This design was run with a modified .lib file in place of the original IHP SG13G2 PDK's. Gate delays, capacitances and power were changed (see the excerpt below), so these are not the results of the original IHP SG13G2. The PDK's .lef, .gds and wire RC files are unchanged.

`src/rtl/seq_multiplier.sv`:
```
// seq_multiplier: radix-2 shift-add multiplier, signed/unsigned, one product
// bit per clock, WIDTH busy cycles followed by a one-cycle done pulse.
module seq_multiplier #(
    parameter int WIDTH = 32
) (
    input  logic               clock,
    input  logic               reset,
    input  logic               start,
    input  logic               is_signed,
    input  logic [0:WIDTH-1]   op_a,
    input  logic [0:WIDTH-1]   op_b,
    output logic               busy,
    output logic               done,
    output logic [0:WIDTH-1]   product_hi,
    output logic [WIDTH-1:0]   product_lo
);
    localparam int CW = $clog2(WIDTH + 1);

    typedef enum logic [1:0] {IDLE, BUSY, DONE} state_t;

    state_t               state, state_n;
    logic [WIDTH-1:0]     a_u, b_u, mag_a, mag_b, mplier;
    logic [2*WIDTH-1:0]   mcand, acc, acc_n;
    logic [CW-1:0]        cnt;
    logic                 neg, load, last;

    // Operands are numerically MSB-first on the ports; work on plain descending copies.
    assign a_u   = op_a;
    assign b_u   = op_b;
    assign mag_a = (is_signed && a_u[WIDTH-1]) ? -a_u : a_u;
    assign mag_b = (is_signed && b_u[WIDTH-1]) ? -b_u : b_u;
    assign load  = start && state != BUSY;
    assign last  = cnt == CW'(WIDTH - 1);
    assign acc_n = acc + (mplier[0] ? mcand : '0);

    always_comb begin
        state_n = state;
        state_n = state == IDLE ? (start ? BUSY : IDLE) :
                  state == BUSY ? (last ? DONE : BUSY) :
                                  (start ? BUSY : IDLE);
    end

    always_ff @(posedge clock or posedge reset) begin
        if (reset) begin
            state      <= IDLE;
            busy       <= 1'b0;
            done       <= 1'b0;
            mcand      <= '0;
            mplier     <= '0;
            acc        <= '0;
            cnt        <= '0;
            neg        <= 1'b0;
            product_hi <= '0;
            product_lo <= '0;
        end else begin
            state <= state_n;
            busy  <= state_n == BUSY;
            done  <= state_n == DONE;
            if (load) begin
                mcand  <= {{WIDTH{1'b0}}, mag_a};
                mplier <= mag_b;
                acc    <= '0;
                cnt    <= '0;
                neg    <= is_signed && (a_u[WIDTH-1] ^ b_u[WIDTH-1]);
            end else if (state == BUSY) begin
                acc    <= acc_n;
                mcand  <= mcand << 1;
                mplier <= mplier >> 1;
                cnt    <= cnt + 1'b1;
                // Outputs only change on the final step, so partial sums never show.
                if (last) {product_hi, product_lo} <= neg ? -acc_n : acc_n;
            end
        end
    end
endmodule

```
`config.mk`:
```
export PLATFORM = ihp-sg13g2
export DESIGN_NAME = seq_multiplier
export DESIGN_NICKNAME = d
export VERILOG_FILES = /design/src/rtl/seq_multiplier.sv
export SDC_FILE = /design/constraint.sdc
export NUM_CORES = 1
export LEC_CHECK = 0
export ABC_AREA = 1
export BUFFER_PORTS_ARGS = -buffer_cell sg13g2_buf_2
export CAP_MARGIN = 40
export CORE_ASPECT_RATIO = 1.25
export CORE_MARGIN = 20
export CORE_UTILIZATION = 61
export CTS_BUF_LIST = sg13g2_buf_4 sg13g2_buf_8 sg13g2_buf_16
export CTS_CLUSTER_SIZE = 8
export DETAILED_ROUTE_END_ITERATION = 8
export GPL_TIMING_DRIVEN = 0
export LIB_FILES = /design/modified/sg13g2_stdcell_typ_1p20V_25C.lib
export PLACE_DENSITY = 0.81
export REMOVE_ABC_BUFFERS = 1
export SKIP_LAST_GASP = 1
export SYNTH_ARGS = -nofsm -noshare
export SYNTH_HDL_FRONTEND = slang
export SYNTH_SLANG_ARGS = --single-unit
```
`constraint.sdc`:
```
create_clock -name clock -period 8.3 [get_ports clock]
set_clock_uncertainty 0.2 [all_clocks]
set_input_delay 2.075 -clock clock [delete_from_list [all_inputs] [get_ports clock]]
set_output_delay 2.075 -clock clock [all_outputs]
set_load 0.01 [all_outputs]
```
`ihp-sg13g2_excerpts/config.mk`:
```
# Some lines of ihp-sg13g2/config.mk
# A value set with ?= is a default, which the design's own settings replace.
export DONT_USE_CELLS += \
sg13g2_lgcp_1 \
sg13g2_sighold \
sg13g2_slgcp_1 \
sg13g2_dfrbp_2
export MIN_ROUTING_LAYER    ?= Metal2
export MAX_ROUTING_LAYER    ?= Metal5
```
`ihp-sg13g2_excerpts/tech.lef`:
```
# Some lines of ihp-sg13g2/lef/sg13g2_tech.lef
LAYER Metal1
  TYPE ROUTING ;
  DIRECTION HORIZONTAL ;
  PITCH 0.42 ;
  WIDTH 0.16 ;
END Metal1
LAYER Metal2
  TYPE ROUTING ;
  DIRECTION VERTICAL ;
  PITCH 0.48 ;
  WIDTH 0.20 ;
END Metal2
LAYER Metal3
  TYPE ROUTING ;
  DIRECTION HORIZONTAL ;
  PITCH 0.42 ;
  WIDTH 0.20 ;
END Metal3
LAYER Metal4
  TYPE ROUTING ;
  DIRECTION VERTICAL ;
  PITCH 0.48 ;
  WIDTH 0.20 ;
END Metal4
LAYER Metal5
  TYPE ROUTING ;
  DIRECTION HORIZONTAL ;
  PITCH 0.42 ;
  WIDTH 0.20 ;
END Metal5
# Some lines of ihp-sg13g2/lef/sg13g2_stdcell.lef
SITE CoreSite
  CLASS CORE ;
  SIZE 0.48 BY 3.78 ;
END CoreSite
```
`ihp-sg13g2_excerpts/setRC.tcl`:
```
# Some lines of ihp-sg13g2/setRC.tcl
# kohm/um and pF/um, for estimates until the routed wires are extracted.
set_layer_rc -layer Metal2 -resistance 2.53519E-03 -capacitance 1.69121E-04
set_layer_rc -layer Metal3 -resistance 1.54329E-03 -capacitance 1.82832E-04
set_layer_rc -layer Metal4 -resistance 6.31424E-04 -capacitance 1.66454E-04
set_layer_rc -layer Metal5 -resistance 6.84051E-04 -capacitance 8.57431E-05
set_wire_rc -signal -resistance 2.07259E-03 -capacitance 1.73072E-04
set_wire_rc -clock -resistance 2.48603E-03 -capacitance 1.44812E-04
```
`ihp-sg13g2_excerpts/modified/cells.lib`:
```
/* modified .lib: these are not the original PDK's values */
/* Excerpt of the modified library that the flow read. Cells: for some kinds of gate, the type with
   the most total area after synthesis of the first run. It also covers part of the worst setup path
   after synthesis of the first run. Delay tables are given for some arcs of that path, cut to the
   rows and columns near its slews and loads. Further tables are examples, with their first few
   index points only. Everything else is left out. */
/* /design/modified/sg13g2_stdcell_typ_1p20V_25C.lib (modified) */
library (sg13g2_stdcell_typ_1p20V_25C) {
  delay_model : table_lookup;
  capacitive_load_unit (1,pf);
  leakage_power_unit : "1pW";
  time_unit : "1ns";
  voltage_unit : "1V";
  nom_voltage : 1.2;
  power_lut_template (POWER_7x7ds1) {
    variable_1 : input_transition_time;
    variable_2 : total_output_net_capacitance;
  }
  lu_table_template (TIMING_DELAY_7x7ds1) {
    variable_1 : input_net_transition;
    variable_2 : total_output_net_capacitance;
  }
  power_lut_template (passive_POWER_7x1ds1) {
    variable_1 : input_transition_time;
  }
  cell (sg13g2_a21oi_1) {
    area : 9.072;
    cell_leakage_power : 116.767;
    pin (Y) {
      direction : "output";
      function : "!((A1*A2)+B1)";
      max_capacitance : 0.3;
      timing () {
        related_pin : "A1";
        timing_sense : negative_unate;
        timing_type : combinational;
        cell_fall (TIMING_DELAY_7x7ds1) {
          index_1 ("0.0186, 0.0966");
          index_2 ("0.001, 0.0234");
          values ( \
            "0.0414616, 0.140991", \
            "0.0720642, 0.185101" \
          );
        }
      }
    }
    pin (A1) {
      direction : "input";
      capacitance : 0.0039181;
    }
    pin (A2) {
      direction : "input";
      capacitance : 0.00396434;
    }
    pin (B1) {
      direction : "input";
      capacitance : 0.00374178;
    }
  }
  cell (sg13g2_and3_1) {
    area : 12.7008;
    cell_leakage_power : 108.53;
    pin (X) {
      direction : "output";
      function : "(A*B*C)";
      max_capacitance : 0.3;
      timing () {
        related_pin : "A";
        timing_sense : positive_unate;
        timing_type : combinational;
        cell_rise (TIMING_DELAY_7x7ds1) {
          index_1 ("0.0186, 0.0966");
          index_2 ("0.001, 0.0234, 0.039");
          values ( \
            "0.0764153, 0.140682, 0.17805", \
            "0.103445, 0.168145, 0.205759" \
          );
        }
      }
    }
    pin (A) {
      direction : "input";
      capacitance : 0.00377822;
    }
    pin (B) {
      direction : "input";
      capacitance : 0.00374647;
    }
    pin (C) {
      direction : "input";
      capacitance : 0.0037585;
    }
  }
  cell (sg13g2_buf_1) {
    area : 7.2576;
    cell_leakage_power : 126.865;
    pin (X) {
      direction : "output";
      function : "A";
      max_capacitance : 0.3;
      timing () {
        related_pin : "A";
        timing_sense : positive_unate;
        timing_type : combinational;
        cell_rise (TIMING_DELAY_7x7ds1) {
          index_1 ("0.0186, 0.0966, 0.174");
          index_2 ("0.001, 0.0234");
          values ( \
            "0.0432398, 0.100324", \
            "0.0721876, 0.129828", \
            "0.0902956, 0.148578" \
          );
        }
      }
    }
    pin (A) {
      direction : "input";
      capacitance : 0.00303294;
    }
  }
  cell (sg13g2_dfrbpq_1) {
    area : 48.9888;
    cell_leakage_power : 439.044;
    pin (Q) {
      direction : "output";
      function : "IQ";
      max_capacitance : 0.3;
      timing () {
        related_pin : "CLK";
        timing_sense : non_unate;
        timing_type : rising_edge;
        cell_rise (TIMING_DELAY_7x7ds1) {
          index_1 ("0.0186, 0.0966");
          index_2 ("0.001, 0.0234");
          values ( \
            "0.154749, 0.21934", \
            "0.191944, 0.257105" \
          );
        }
      }
    }
    pin (CLK) {
      direction : "input";
      capacitance : 0.00299125;
      internal_power () {
        rise_power (passive_POWER_7x1ds1) {
          index_1 ("0.0186, 0.0966, 0.174");
          values ( \
            "0.0082851, 0.00799537, 0.00801517" \
          );
        }
      }
    }
    pin (D) {
      direction : "input";
      capacitance : 0.00153319;
    }
    pin (RESET_B) {
      direction : "input";
      capacitance : 0.00549359;
    }
    ff (IQ,IQN) {
      clear : "RESET_B'";
      clocked_on : "CLK";
      next_state : "D";
    }
  }
  cell (sg13g2_inv_1) {
    area : 5.4432;
    cell_leakage_power : 56.0728;
    pin (Y) {
      direction : "output";
      function : "!(A)";
      max_capacitance : 0.3;
      timing () {
        related_pin : "A";
        timing_sense : negative_unate;
        timing_type : combinational;
        cell_fall (TIMING_DELAY_7x7ds1) {
          index_1 ("0.0186, 0.0966");
          index_2 ("0.001, 0.0234, 0.039");
          values ( \
            "0.0202815, 0.0735912, 0.10874", \
            "0.0404779, 0.120207, 0.158592" \
          );
        }
      }
    }
    pin (A) {
      direction : "input";
      capacitance : 0.00289612;
    }
  }
  cell (sg13g2_mux2_1) {
    area : 18.144;
    cell_leakage_power : 236.485;
    pin (X) {
      direction : "output";
      function : "(!S*A0)+(S*A1)";
      max_capacitance : 0.3;
      timing () {
        related_pin : "A0";
        timing_sense : positive_unate;
        timing_type : combinational;
        cell_rise (TIMING_DELAY_7x7ds1) {
          index_1 ("0.0186, 0.0966, 0.174");
          index_2 ("0.001, 0.0234");
          values ( \
            "0.0590995, 0.111927", \
            "0.0856657, 0.138743", \
            "0.103744, 0.157489" \
          );
        }
      }
    }
    pin (A0) {
      direction : "input";
      capacitance : 0.00372594;
    }
    pin (A1) {
      direction : "input";
      capacitance : 0.00386538;
    }
    pin (S) {
      direction : "input";
      capacitance : 0.00676742;
    }
  }
  cell (sg13g2_nand2_1) {
    area : 7.2576;
    cell_leakage_power : 124.306;
    pin (Y) {
      direction : "output";
      function : "!(A*B)";
      max_capacitance : 0.3;
    }
    pin (A) {
      direction : "input";
      capacitance : 0.00392486;
    }
    pin (B) {
      direction : "input";
      capacitance : 0.00405024;
    }
  }
  cell (sg13g2_nand2b_1) {
    area : 9.072;
    pin (Y) {
      direction : "output";
      function : "!(!A_N*B)";
      max_capacitance : 0.3;
      timing () {
        related_pin : "B";
        timing_sense : negative_unate;
        timing_type : combinational;
        cell_fall (TIMING_DELAY_7x7ds1) {
          index_1 ("0.0186, 0.0966, 0.174");
          index_2 ("0.001, 0.0234, 0.039");
          values ( \
            "0.0227132, 0.0795036, 0.117877", \
            "0.0367015, 0.10078, 0.139708", \
            "0.0452555, 0.119299, 0.160167" \
          );
        }
      }
    }
    pin (A_N) {
      direction : "input";
      capacitance : 0.00304936;
    }
    pin (B) {
      direction : "input";
      capacitance : 0.0041145;
    }
  }
  cell (sg13g2_nor2_1) {
    area : 7.2576;
    cell_leakage_power : 58.0465;
    pin (Y) {
      direction : "output";
      function : "!(A+B)";
      max_capacitance : 0.3;
      timing () {
        related_pin : "B";
        timing_sense : negative_unate;
        timing_type : combinational;
        cell_rise (TIMING_DELAY_7x7ds1) {
          index_1 ("0.0186, 0.0966");
          index_2 ("0.001, 0.0234");
          values ( \
            "0.0209118, 0.0990516", \
            "0.0344078, 0.119881" \
          );
        }
      }
      internal_power () {
        related_pin : "B";
        rise_power (POWER_7x7ds1) {
          index_1 ("0.0186, 0.0966, 0.174");
          index_2 ("0.001, 0.0234");
          values ( \
            "0.00249055, 0.00295639", \
            "0.00239755, 0.00267397", \
            "0.00256935, 0.00264931" \
          );
        }
      }
    }
    pin (A) {
      direction : "input";
      capacitance : 0.00325353;
    }
    pin (B) {
      direction : "input";
      capacitance : 0.00312339;
    }
  }
  cell (sg13g2_o21ai_1) {
    area : 9.072;
    cell_leakage_power : 112.71;
    pin (Y) {
      direction : "output";
      function : "!((A1+A2)*B1)";
      max_capacitance : 0.3;
      timing () {
        related_pin : "A2";
        timing_sense : negative_unate;
        timing_type : combinational;
        cell_rise (TIMING_DELAY_7x7ds1) {
          index_1 ("0.0186, 0.0966");
          index_2 ("0.001, 0.0234, 0.039");
          values ( \
            "0.0380145, 0.140637, 0.210428", \
            "0.0571333, 0.163795, 0.233815" \
          );
        }
      }
      internal_power () {
        related_pin : "B1";
        rise_power (POWER_7x7ds1) {
          index_1 ("0.0186, 0.0966");
          index_2 ("0.001, 0.0234, 0.039");
          values ( \
            "0.00200232, 0.00260952, 0.00260051", \
            "0.00182099, 0.00233046, 0.00237654" \
          );
        }
      }
    }
    pin (A1) {
      direction : "input";
      capacitance : 0.00357384;
    }
    pin (A2) {
      direction : "input";
      capacitance : 0.00354104;
    }
    pin (B1) {
      direction : "input";
      capacitance : 0.00340221;
    }
  }
  cell (sg13g2_xnor2_1) {
    area : 14.5152;
    cell_leakage_power : 245.406;
    pin (Y) {
      direction : "output";
      function : "!(A^B)";
      max_capacitance : 0.3;
      timing () {
        related_pin : "A";
        timing_sense : non_unate;
        timing_type : combinational;
        cell_rise (TIMING_DELAY_7x7ds1) {
          index_1 ("0.0186, 0.0966, 0.174");
          index_2 ("0.001, 0.0234, 0.039");
          values ( \
            "0.0446048, 0.15286, 0.226605", \
            "0.067189, 0.179238, 0.253281", \
            "0.0812187, 0.202021, 0.276703" \
          );
        }
      }
    }
    pin (A) {
      direction : "input";
      capacitance : 0.00770185;
    }
    pin (B) {
      direction : "input";
      capacitance : 0.00697098;
    }
  }
}
```
Results with the modified .lib:
After elaboration in Yosys (flattened, before gate mapping)
Cells that the tools add are included.

Register bits after elaboration: 235. Bits in latches: 0. Bits in writable memories: 0. Memory bits (read-only): 0. Input port bits: 68. Output and inout bits: 66. Logic and storage cells: 45. Memories kept: 0.

$add $sub $neg: 5. Multipliers: 0. Div/mod/pow operators: 0. $lt $le $gt $ge: 0. Eq/ne operators: 5. Shift operators: 0. Muxes and demuxes: 16. Bitwise operators: 2. Reduce and logical (&&, ||, !) cells: 7.

Operators with widths (number): $mux 64 (6); $mux 32 (4); $add 64x64->64 (1); $neg 32->32 (2); $neg 64->64 (1); $mux 6 (2); $add 6x1->6 const B (1); $eq 6x5->1 const B (1); $mux 2 (3); $eq 2x1->1 const B (2); $logic_and 1x1->1 (4); $reduce_and 3->1 (1); $eq 2x2->1 const B (1); $logic_not 2->1 (1); $ne 2x1->1 const B (1); $reduce_bool 2->1 (1); $mux 1 (1); $not 1->1 (1); $xor 1x1->1 (1).

Depth between registers and ports, before layout
Gate-level depths: netlist of the first run.

Word-level depth: 5. Gate-level depth with buffers: 53. Depth with buffers taken out: 52.

Worst setup path after synthesis of the first run
Ideal clock, no wire load.

Kind: input to register. Start: in op_a[30] (netlist name). End: reg mcand[31]. Library setup time: 0.140 ns. Data arrival time: 3.747 ns. Required time: 7.960 ns. Path slack: 4.213 ns. Stages on the path: 29. Path buffers: 0. Path through: nor2_1 > nand3b_1 > nor3_1 > nor2b_1 > nand2b_1 > nor2_1 > inv_1 > nor3_1 > nor2b_1 > nor2b_1 > inv_1 > nor3_1 > inv_1 > nor2_1 > nand2b_1 > nor3_1 > nor2b_1 > nor2b_1 > nor2b_1 > nand2_1 > nor3_1 > nand2_1 > nor3_1 > nand2b_1 > nor2_1 > inv_1 > o21ai_1 > a21oi_1 > a221oi_1.

Longest elaborated chain between the ends: 3.

RTL lines: start: declaration (RTL line 10) `input logic [0:WIDTH-1] op_a,`; $neg 32->32 (RTL line 30) `assign mag_a = (is_signed && a_u[WIDTH-1]) ? -a_u : a_u;`; $mux 32 (RTL line 30); $mux 64 (RTL line 59) `if (load) begin`; end signal: assignment (RTL line 60) `mcand <= {{WIDTH{1'b0}}, mag_a};`; end signal: assignment (RTL line 67) `mcand <= mcand << 1;`; end: declaration (RTL line 23) `logic [2*WIDTH-1:0] mcand, acc, acc_n;`.

Every way passes these cells. A chain may end at the register's enable or synchronous reset.

Final worst setup path of the first run
Ends and elaborated chain as after synthesis.

The excerpt's cells in the synthesized netlist of the first run
Cells by type: dfrbpq_1 (number 233, total area 11414.4 µm²); o21ai_1 (number 286, total area 2594.6 µm²); nor2_1 (number 268, total area 1945.0 µm²); nand2_1 (number 247, total area 1792.6 µm²); xnor2_1 (number 107, total area 1553.1 µm²); inv_1 (number 279, total area 1518.7 µm²); a21oi_1 (number 124, total area 1124.9 µm²); buf_1 (number 75, total area 544.3 µm²); nand2b_1 (number 31, total area 281.2 µm²); and3_1 (number 9, total area 114.3 µm²); mux2_1 (number 1, total area 18.1 µm²); other types (23) (number 399, total area 4385.0 µm²); total (number 2059, total area 27286.3 µm²).

Slew, load and delay along the worst setup path after synthesis of the first run
Ideal clock, no wire load.

Kind: input to register. Arrival at the input port: 2.0750 ns.

Arcs: nor2_1 (timing arc A->Y, edge in and out fall->rise, slew at the input 0.0000 ns, fanout 3, load capacitance 0.0113 pF, arc delay 0.0564 ns, output arrival 2.1314 ns); nand3b_1 (timing arc B->Y, edge in and out rise->fall, slew at the input 0.0640 ns, fanout 3, load capacitance 0.0102 pF, arc delay 0.0773 ns, output arrival 2.2088 ns); nor3_1 (timing arc C->Y, edge in and out fall->rise, slew at the input 0.0679 ns, fanout 2, load capacitance 0.0057 pF, arc delay 0.0667 ns, output arrival 2.2755 ns); nor2b_1 (timing arc B_N->Y, edge in and out rise->rise, slew at the input 0.0683 ns, fanout 2, load capacitance 0.0075 pF, arc delay 0.0775 ns, output arrival 2.3530 ns); nand2b_1 (timing arc B->Y, edge in and out rise->fall, slew at the input 0.0473 ns, fanout 2, load capacitance 0.0069 pF, arc delay 0.0436 ns, output arrival 2.3965 ns); nor2_1 (timing arc B->Y, edge in and out fall->rise, slew at the input 0.0339 ns, fanout 2, load capacitance 0.0062 pF, arc delay 0.0418 ns, output arrival 2.4384 ns); inv_1 (timing arc A->Y, edge in and out rise->fall, slew at the input 0.0421 ns, fanout 2, load capacitance 0.0064 pF, arc delay 0.0410 ns, output arrival 2.4794 ns); nor3_1 (timing arc C->Y, edge in and out fall->rise, slew at the input 0.0308 ns, fanout 2, load capacitance 0.0057 pF, arc delay 0.0595 ns, output arrival 2.5389 ns); nor2b_1 (timing arc B_N->Y, edge in and out rise->rise, slew at the input 0.0655 ns, fanout 2, load capacitance 0.0057 pF, arc delay 0.0704 ns, output arrival 2.6094 ns); nor2b_1 (timing arc B_N->Y, edge in and out rise->rise, slew at the input 0.0387 ns, fanout 2, load capacitance 0.0062 pF, arc delay 0.0654 ns, output arrival 2.6747 ns); inv_1 (timing arc A->Y, edge in and out rise->fall, slew at the input 0.0409 ns, fanout 2, load capacitance 0.0064 pF, arc delay 0.0406 ns, output arrival 2.7153 ns); nor3_1 (timing arc C->Y, edge in and out fall->rise, slew at the input 0.0306 ns, fanout 2, load capacitance 0.0062 pF, arc delay 0.0620 ns, output arrival 2.7774 ns); (+5 left out); nor2b_1 (timing arc B_N->Y, edge in and out rise->rise, slew at the input 0.0387 ns, fanout 2, load capacitance 0.0057 pF, arc delay 0.0636 ns, output arrival 3.1111 ns); nor2b_1 (timing arc B_N->Y, edge in and out rise->rise, slew at the input 0.0386 ns, fanout 2, load capacitance 0.0072 pF, arc delay 0.0689 ns, output arrival 3.1800 ns); nand2_1 (timing arc A->Y, edge in and out rise->fall, slew at the input 0.0458 ns, fanout 3, load capacitance 0.0099 pF, arc delay 0.0469 ns, output arrival 3.2269 ns); nor3_1 (timing arc C->Y, edge in and out fall->rise, slew at the input 0.0428 ns, fanout 2, load capacitance 0.0072 pF, arc delay 0.0700 ns, output arrival 3.2968 ns); nand2_1 (timing arc A->Y, edge in and out rise->fall, slew at the input 0.0771 ns, fanout 3, load capacitance 0.0102 pF, arc delay 0.0550 ns, output arrival 3.3519 ns); nor3_1 (timing arc C->Y, edge in and out fall->rise, slew at the input 0.0466 ns, fanout 2, load capacitance 0.0075 pF, arc delay 0.0723 ns, output arrival 3.4242 ns); nand2b_1 (timing arc B->Y, edge in and out rise->fall, slew at the input 0.0794 ns, fanout 2, load capacitance 0.0069 pF, arc delay 0.0501 ns, output arrival 3.4743 ns); nor2_1 (timing arc B->Y, edge in and out fall->rise, slew at the input 0.0356 ns, fanout 2, load capacitance 0.0062 pF, arc delay 0.0422 ns, output arrival 3.5165 ns); inv_1 (timing arc A->Y, edge in and out rise->fall, slew at the input 0.0422 ns, fanout 1, load capacitance 0.0033 pF, arc delay 0.0328 ns, output arrival 3.5493 ns); o21ai_1 (timing arc A2->Y, edge in and out fall->rise, slew at the input 0.0220 ns, fanout 1, load capacitance 0.0039 pF, arc delay 0.0521 ns, output arrival 3.6014 ns); a21oi_1 (timing arc A1->Y, edge in and out rise->fall, slew at the input 0.0490 ns, fanout 1, load capacitance 0.0036 pF, arc delay 0.0656 ns, output arrival 3.6670 ns); a221oi_1 (timing arc C1->Y, edge in and out fall->rise, slew at the input 0.0492 ns, fanout 1, load capacitance 0.0015 pF, arc delay 0.0797 ns, output arrival 3.7467 ns).

Data arrival time: 3.7467 ns. Required time: 7.9601 ns. Path slack: 4.2134 ns.

Results with the modified .lib:
==> flow_summary.ini, run 1 <==
[route]
first_pass_iters = 4
drt-vias-per-instance = 6.16
totalWireLength_mm = 57.0
drc = 0
ant_nets = 0
num_vias = 14300
wl_per_cell_um = 24.6
drtIter0Drc = 800

[global_route]
overflow = 0
track_usage = 0.118
grt_pass1_wl_mm = 89.6
grt_pass1_vias = 13700
antenna_found_initial = 0
grt_start_max_net_pins = 9

[synthesis]
ys_ff_latch = 233
synthDistinctLibCells = 34
ys_warn_count = 1
syn_avg_cell_area_sq_um = 13.3
ys_seq_area_frac = 0.418
syn-cell-area_sq_um = 27300
syn_inst = 2059

[floorplanning]
core_area_sq_um = 43500
die_h_um = 276
die_area_sq_um = 63400
die_w_um = 229
initial_core_util = 0.627
core.rowCount = 61
io_pins = 134
n_tap_cell = 0

[worst_setup_path]
crit_arrival_ns = 4.18
worst_path_max_delay_cell = a21oi_1
cp-start-kind = primary input
critPathMaxFanout = 3
end_kind = flop
slowest_delay_ns = 0.11
cp_data_required_time_ns = 8.23
path_class = primary input to flop

[clocking]
insertion_delay_ns = 0.27
postCtsSetupRepairBufs = 0
cts_tree = built
cts_resized = 0
clockRootBuffer = buf_8
cts_buffers = 39
cts_buffer_depth = 3
path_clk_slew_ns = 0.02
htree_num_levels = 3
postCtsHoldBufs = 0
clock-sinks = 233

[place]
dpl.cell_count = 2278
gp_congestion = 0.548
port_buffers = 133
place_hpwl_mm = 45.5

[power_and_ir_drop]
p_comb_frac = 0.430
seq_power_share = 0.375
power.leakage_nw = 1160
clkPwrFrac = 0.195
p_int_w = 0.00304
power.total_w = 0.00503
p_sw_frac = 0.396
power_density_nw_per_um2 = 164
ir_drop_mv = 4.48
p_sw_w = 0.00199

[min_path]
min_path_type = flop to flop

[finish]
n_fill_cell = 2164
area_growth_pct = 12.5
drive_gt1_frac = 0.104
fin_nets = 2387
n_antenna_cell = 0
layout.cells.non_filler = 2321

[job]
max-cap-violations = 0

[timing]
setup_violations = 0
grt_setup_unrepaired = false
timing.fmax_ghz = 0.235
finalCriticalPeriod_ns = 4.25
timing.final.crit_share = 0.512
drv_fanout = 0
maxSlewHeadroom = 0.893
tightest_slew_ns = 0.267
slew_violations = 0
hold_viol_final = 0

[status]
status = finished, final reports clean
## final cells by class
cell class	count	area (sq um)	share of cell area
Multi-Input combinational cell	1459	13600	0.443
Sequential cell	233	11400	0.372
Timing Repair Buffer	303	2440	0.0795
Clock buffer	41	1660	0.0542
Inverter	283	1560	0.0509
Clock inverter	2	23.6	0.000768
## cells by family (layout without fill, tap and decap cells)
family,after synthesis,count (layout),synth area share
buf+inv,367,629,0.0835
compound gates,475,475,0.163
simple gates,823,823,0.250
mux,1,1,0.000665
flops,233,233,0.418
xor+xnor,160,160,0.0851
## final timing paths
path,startpoint,end,slack (ns),cells past startpoint
hold / removal,product_lo[29],product_lo[29],0.05,2
setup / recovery,op_a[30],mcand[31],4.05,30
max in group asynchronous,reset,mcand[16],5.00,6
hold reg to reg,product_lo[29],product_lo[29],0.05,2
setup reg to reg,mplier[0],product_hi[4],4.09,41
min in group asynchronous,reset,acc[18],2.14,3
## metrics by stage
| stage | utilization | setup WS (ns) | cell area [sq um] | setup TNS (ns) | hold slack, ns |
|---|---|---|---|---|---|
| floorplan | - | 1.49 | 26600 | 0 | 0.0382 |
| global placement | 0.639 | -0.0570 | 27800 | -2.64 | 0.0469 |
| detailed placement | 0.667 | 3.78 | 29000 | 0 | 0.0492 |
| CTS | 0.706 | 4.07 | 30700 | 0 | 0.0559 |
| global route | 0.706 | 3.74 | 30700 | 0 | 0.0609 |
| finish | 0.706 | 4.05 | 30700 | 0 | 0.0544 |
## synthesized netlist by cell type (all sizes together)
library cell,count,share of area
nor2b,95,0.033
xnor2,107,0.057
a21o,2,0.00093
nand3b,6,0.0028
o21ai,286,0.095
nor3,102,0.038
buf,84,0.026
nand2,256,0.069
a21oi,124,0.041
nand3,18,0.0060
xor2,53,0.028
and2,3,0.0010
and3,10,0.0047
mux2,1,0.00066
a22oi,60,0.024
nor4,4,0.0016
dfrbpq,233,0.42
a221oi,3,0.0016
inv,283,0.057
nand4,2,0.00080
nor2,296,0.082
nand2b,31,0.010
## power groups by stage
stage / Clock [W] / Sequential, W / Combinational [W]
floorplan: 0 / 0.00191 / 0.00148
global placement: 0 / 0.00195 / 0.00196
detailed placement: 0 / 0.00189 / 0.00215
CTS: 0.000985 / 0.00189 / 0.00216
global route: 0.00102 / 0.00193 / 0.00240
finish: 0.000982 / 0.00189 / 0.00216
## per-layer routing
metal | global-route usage | wire length [um] | share of wire
Metal4 | 0.00286 | 2900 | 0.051
Metal5 | 0 | 2 | 0.000035
Metal2 | 0.304 | 30000 | 0.53
Metal3 | 0.177 | 24200 | 0.42
## sequential cells by signal (all words and copies together), names as in the netlist
register	flops
acc	64
mcand	64
mplier	32
product_hi	32
product_lo	32
cnt	6
done	1
neg	1
state	1
## worst max-delay path, delay by kind of cell
| family | cells | cell delay (ns) |
|---|---|---|
| compound gates | 3 | 0.27 |
| simple gates | 22 | 1.60 |
| buf+inv | 5 | 0.25 |
## placed cells by master, fill, tap and decap left out, types with 6 or more instances in the layout
cell,synthesis,routed
nor3_2,16,16
nand2_2,9,9
buf_1,75,170
xor2_1,53,53
a21oi_1,124,124
xnor2_1,107,107
a22oi_1,60,60
nor2_2,28,28
nor2b_2,8,8
and3_1,9,9
nor2b_1,87,87
o21ai_1,286,286
nor2_1,268,268
nor3_1,86,86
dfrbpq_1,233,233
nand2_1,247,247
inv_1,279,280
buf_16,1,32
nand3_1,18,18
nand3b_1,6,6
buf_8,3,9
nand2b_1,31,31
buf_2,3,133
Note: power is estimated with default switching activity, not from simulation.
==> inputs of run 2 (changes only) <==
--- a/config.mk
+++ b/config.mk
@@ -10,13 +10,13 @@
 export CAP_MARGIN = 40
 export CORE_ASPECT_RATIO = 1.25
 export CORE_MARGIN = 20
-export CORE_UTILIZATION = 61
+export CORE_UTILIZATION = 55
 export CTS_BUF_LIST = sg13g2_buf_4 sg13g2_buf_8 sg13g2_buf_16
 export CTS_CLUSTER_SIZE = 8
 export DETAILED_ROUTE_END_ITERATION = 8
 export GPL_TIMING_DRIVEN = 0
 export LIB_FILES = /design/modified/sg13g2_stdcell_typ_1p20V_25C.lib
-export PLACE_DENSITY = 0.81
+export PLACE_DENSITY = 0.77
 export REMOVE_ABC_BUFFERS = 1
 export SKIP_LAST_GASP = 1
 export SYNTH_ARGS = -nofsm -noshare
==> constraint.sdc (replaced) <==
create_clock -name clock -period 3.47 [get_ports clock]
set_clock_uncertainty 0.2 [all_clocks]
set_input_delay 0.8675 -clock clock [delete_from_list [all_inputs] [get_ports clock]]
set_output_delay 0.8675 -clock clock [all_outputs]
set_load 0.01 [all_outputs]
Results with the modified .lib:
==> flow_summary.ini, run 2 (synthesized netlist as in run 1, its figures left out) <==
[floorplanning]
die_w_um = 239
die_area_sq_um = 69100
core_area_sq_um = 48800
core.rowCount = 65
n_tap_cell = 0
die_h_um = 289
initial_core_util = 0.559
io_pins = 134

[place]
dpl.cell_count = 2278
dpl_cell_area_sq_um = 29000
place_hpwl_mm = 45.8
port_buffers = 133
gp_congestion = 0.542
dp_slack_ns = -0.687

[worst_setup_path]
cp.buffers_inverters = 4
path_common_cell = nor2_2
cp-start-kind = flop
end_kind = flop
cp_data_required_time_ns = 3.43
path_class = flop to flop
critPathMaxFanout = 8
worst_path_max_delay_cell = dfrbpq_2
crit_arrival_ns = 3.19
slowest_delay_ns = 0.21
critPathTopFamily = simple AND/OR/NAND/NOR gates

[finish]
largestRegisters = acc (64), mcand (64)
n_antenna_cell = 0
layout.cells.non_filler = 2351
drive_gt1_frac = 0.109
final_cell_mix = o21ai_1 (286), inv_1 (280), nor2_1 (263), nand2_1 (247), dfrbpq_1 (232)
mostFrequentLayoutCell = o21ai_1
stdcell_area_sq_um = 31000
n_fill_cell = 2550
area_growth_pct = 13.7
fin_nets = 2417

[clocking]
insertion_delay_ns = 0.28
htree_num_levels = 3
cts_tree = built
clock-sinks = 233
clockRootBuffer = buf_8
postCtsHoldBufs = 0
path_clk_slew_ns = 0.02
cts_buffer_depth = 3
cts_buffers = 39

[global_route]
grt_pass1_vias = 13700
grt_start_max_net_pins = 9
overflow = 0
grt_pass1_wl_mm = 90.0
track_usage = 0.108
antenna_found_initial = 0

[timing]
hold_viol_final = 0
drv_fanout = 0
finalCriticalPeriod_ns = 3.24
hold_ws_ns = 0.0528
maxSlewHeadroom = 0.899
timing.fmax_ghz = 0.309
slew_violations = 0
timing.final.crit_share = 0.932
worst_slack_ns = 0.234
setup_violations = 0
tightest_slew_ns = 0.254

[power_and_ir_drop]
power.leakage_nw = 1580
power_density_nw_per_um2 = 391
power.total_w = 0.0121
ir_drop_mv = 8.10

[status]
status = finished, final reports clean

[route]
wl_per_cell_um = 24.7
drtIter0Drc = 783
drc = 0
drt-vias-per-instance = 6.03
ant_nets = 0
first_pass_iters = 4
num_vias = 14200
totalWireLength_mm = 58.1

[min_path]
min_path_type = flop to flop

[job]
max-cap-violations = 0
## run 2: cell count changes in the layout (fill, tap and decap cells not counted), moves of 3 or more
cell / before / now
nor2b_2: 8 / 11
nor2b_1: 87 / 84
nor2_1: 268 / 263
nor2_2: 28 / 33
buf_1: 170 / 194
buf_8: 9 / 13
## run 2: stage by stage
| stage | TNS [ns] | util |
|---|---|---|
| 2_1_floorplan | -587.59 | - |
| 3_3_place_gp | -1391.26 | 0.569 |
| 3_5_place_dp | -13.90 | 0.594 |
| 4_1_cts | 0 | 0.631 |
| 5_1_grt | -0.00873 | 0.635 |
| 6_report | 0 | 0.635 |
## run 2: worst paths after layout
| path | from | to | slack, ns | cells after the start |
|---|---|---|---|---|
| min in group asynchronous | reset | mplier[31] | 0.98 | 4 |
| max reg2reg | mplier[0] | product_hi[4] | 0.23 | 41 |
| max in group asynchronous | reset | acc[18] | 1.52 | 6 |
| max | mplier[0] | product_hi[4] | 0.23 | 41 |
| min reg2reg | product_lo[19] | product_lo[19] | 0.05 | 2 |
| min | product_lo[19] | product_lo[19] | 0.05 | 2 |
## run 2: repair_timing
action | CTS | global route
endpoints found under the setup margin | 40 | 25
pin swaps | 8 | 19
gates resized for setup | 10 | 16
setup buffers | 10 | 21
## run 2: worst register-to-register path: cells and delay by family, from the launching register on
family,cells,stage delay [ns]
xor+xnor,1,0.10
flops,1,0.21
buf+inv,4,0.29
simple gates,36,2.32
## run 2: layer usage
metal	global-route usage	up-vias	share of wire	wire length (um)
Metal4	0.00255	4	0.048	2790
Metal2	0.274	6352	0.53	30700
Metal1	-	7391	-	-
Metal3	0.166	421	0.42	24600
Metal5	0	-	0.00022	13
## run 2: final cells by class
class                           instances  area, sq um  area share
Sequential cell                       233        11400       0.368
Timing Repair Buffer                  333         2730      0.0881
Inverter                              283         1560      0.0504
Multi-Input combinational cell       1459        13600       0.439
Clock inverter                          2         23.6    0.000760
Clock buffer                           41         1660      0.0536
## run 2: power by group
group,switching (W),internal (W)
sequential,0.000525,0.00399
combinational,0.00334,0.00192
clock,0.000932,0.00143
==> inputs of run 3 (changes only) <==
--- a/config.mk
+++ b/config.mk
@@ -16,7 +16,7 @@
 export DETAILED_ROUTE_END_ITERATION = 8
 export GPL_TIMING_DRIVEN = 0
 export LIB_FILES = /design/modified/sg13g2_stdcell_typ_1p20V_25C.lib
-export PLACE_DENSITY = 0.77
+export PLACE_DENSITY = 0.79
 export REMOVE_ABC_BUFFERS = 1
 export SKIP_LAST_GASP = 1
 export SYNTH_ARGS = -nofsm -noshare
Results with the modified .lib:
==> flow_summary.ini, run 3 (synthesized netlist as in run 1, its figures left out) <==
[status]
status = finished, final reports clean

[timing]
setup_violations = 0
slew_violations = 0
finalSetupTns_ns = 0
tightest_slew_ns = 0.258
maxSlewHeadroom = 0.897
timing.fmax_ghz = 0.311
finalCriticalPeriod_ns = 3.22
drv_fanout = 0
timing.final.crit_share = 0.927
hold_ws_ns = 0.0539
hold_viol_final = 0

[power_and_ir_drop]
clkPwrFrac = 0.194
seq_power_share = 0.370
p_sw_frac = 0.395
p_sw_w = 0.00483
power.leakage_nw = 1540
p_comb_frac = 0.436
ir_drop_mv = 6.01
power_density_nw_per_um2 = 390
p_int_w = 0.00738

[clocking]
path_clk_slew_ns = 0.02
postCtsHoldBufs = 0
clockRootBuffer = buf_8
insertion_delay_ns = 0.28
cts_buffers = 39
cts_tree = built
clock-sinks = 233
cts_buffer_depth = 3
htree_num_levels = 3

[finish]
final_cell_mix = o21ai_1 (286), inv_1 (280), nor2_1 (260), nand2_1 (247), dfrbpq_1 (232)
n_antenna_cell = 0
largestRegisters = acc (64), mcand (64)
mostFrequentLayoutCell = o21ai_1
n_fill_cell = 2585
area_growth_pct = 14.8
drive_gt1_frac = 0.109
fin_nets = 2444

[worst_setup_path]
path_common_cell = nor2_1
worstRegToRegCells = 51
crit_arrival_ns = 3.18
slowest_delay_ns = 0.20
worst_path_max_delay_cell = dfrbpq_2
end_kind = flop
cp-start-kind = flop
path_class = flop to flop
critPathMaxFanout = 8
cp_data_required_time_ns = 3.43

[global_route]
grt_pass1_vias = 13800
grt_pass1_wl_mm = 90.8
overflow = 0
track_usage = 0.108
antenna_found_initial = 0
grt_start_max_net_pins = 9

[floorplanning]
die_w_um = 239
n_tap_cell = 0
die_h_um = 289
core_area_sq_um = 48800
io_pins = 134
die_area_sq_um = 69100
core.rowCount = 65
initial_core_util = 0.559

[route]
drt-vias-per-instance = 6.07
totalWireLength_mm = 58.4
wl_metal2_mm = 30.8
num_vias = 14400
drc = 0
wl_per_cell_um = 24.6
first_pass_iters = 4
ant_nets = 0
dr_wl_metal3_mm = 24.5
metal4RoutedLength_mm = 3.07
drtIter0Drc = 874

[job]
max-cap-violations = 0

[place]
gp_congestion = 0.547
place_hpwl_mm = 46.0
port_buffers = 133

[min_path]
min_path_type = flop to flop
whs_path_depth = 2
## run 3: path summary, 6_finish.rpt
check / from / endpoint / slack, ns
max: mplier[0] / product_hi[4] / 0.25
min: product_hi[28] / product_hi[28] / 0.05
max reg2reg: mplier[0] / product_hi[4] / 0.25
min reg2reg: product_hi[28] / product_hi[28] / 0.05
max in group asynchronous: reset / acc[25] / 1.39
min in group asynchronous: reset / product_hi[4] / 0.97
## run 3: layout make-up
cell class / instances / area, sq um / share of cell area
repair buffers: 360 / 3020 / 0.0963
flip-flops and latches: 233 / 11400 / 0.364
inverters: 283 / 1560 / 0.0499
multi-input cells: 1459 / 13600 / 0.435
clock buffers: 41 / 1660 / 0.0531
clock inverters: 2 / 23.6 / 0.000753
## run 3: critical path: cells and delay by family (launching register included)
kind                   cells  cell delay [ns]
AND/OR/NAND/NOR           44             2.14
XOR/XNOR                   2             0.25
buffers and inverters      5             0.32
flip-flops                 1             0.20
## run 3: layer usage
| layer | vias to the layer above | global-route usage | share of wire |
|---|---|---|---|
| Metal1 | 7454 | - | - |
| Metal2 | 6496 | 0.278 | 0.53 |
| Metal3 | 478 | 0.164 | 0.42 |
| Metal4 | 0 | 0.00162 | 0.053 |
| Metal5 | - | 0 | 0 |
## run 3: through the flow
| step | instances | total power, W | utilization | cell area [sq um] | setup slack [ns] |
|---|---|---|---|---|---|
| 2_1_floorplan | 1975 | 0.00812 | - | 26600 | -2.13 |
| 3_3_place_gp | 2108 | 0.00939 | 0.569 | 27800 | -3.70 |
| 3_5_place_dp | 2283 | 0.00968 | 0.595 | 29000 | -0.783 |
| 4_1_cts | 2355 | 0.0121 | 0.635 | 31000 | 0.00498 |
| 5_1_grt | 2378 | 0.0130 | 0.642 | 31300 | -0.0316 |
| 6_report | 2378 | 0.0122 | 0.642 | 31300 | 0.254 |
## run 3: what timing repair did
| item | 4_1_cts | 5_1_grt |
|---|---|---|
| resized for setup | 10 | 24 |
| setup buffers | 30 | 27 |
| endpoints found under the hold margin | 0 | 0 |
| pin swaps | 8 | 27 |
| endpoints found under the setup margin | 43 | 27 |
## run 3: power by group through the flow
stage / clock network (W) / logic, W / registers (W)
6_report: 0.00236 / 0.00533 / 0.00452
5_1_grt: 0.00246 / 0.00590 / 0.00461
4_1_cts: 0.00237 / 0.00520 / 0.00452
3_5_place_dp: 0 / 0.00515 / 0.00453
3_3_place_gp: 0 / 0.00472 / 0.00467
2_1_floorplan: 0 / 0.00355 / 0.00457
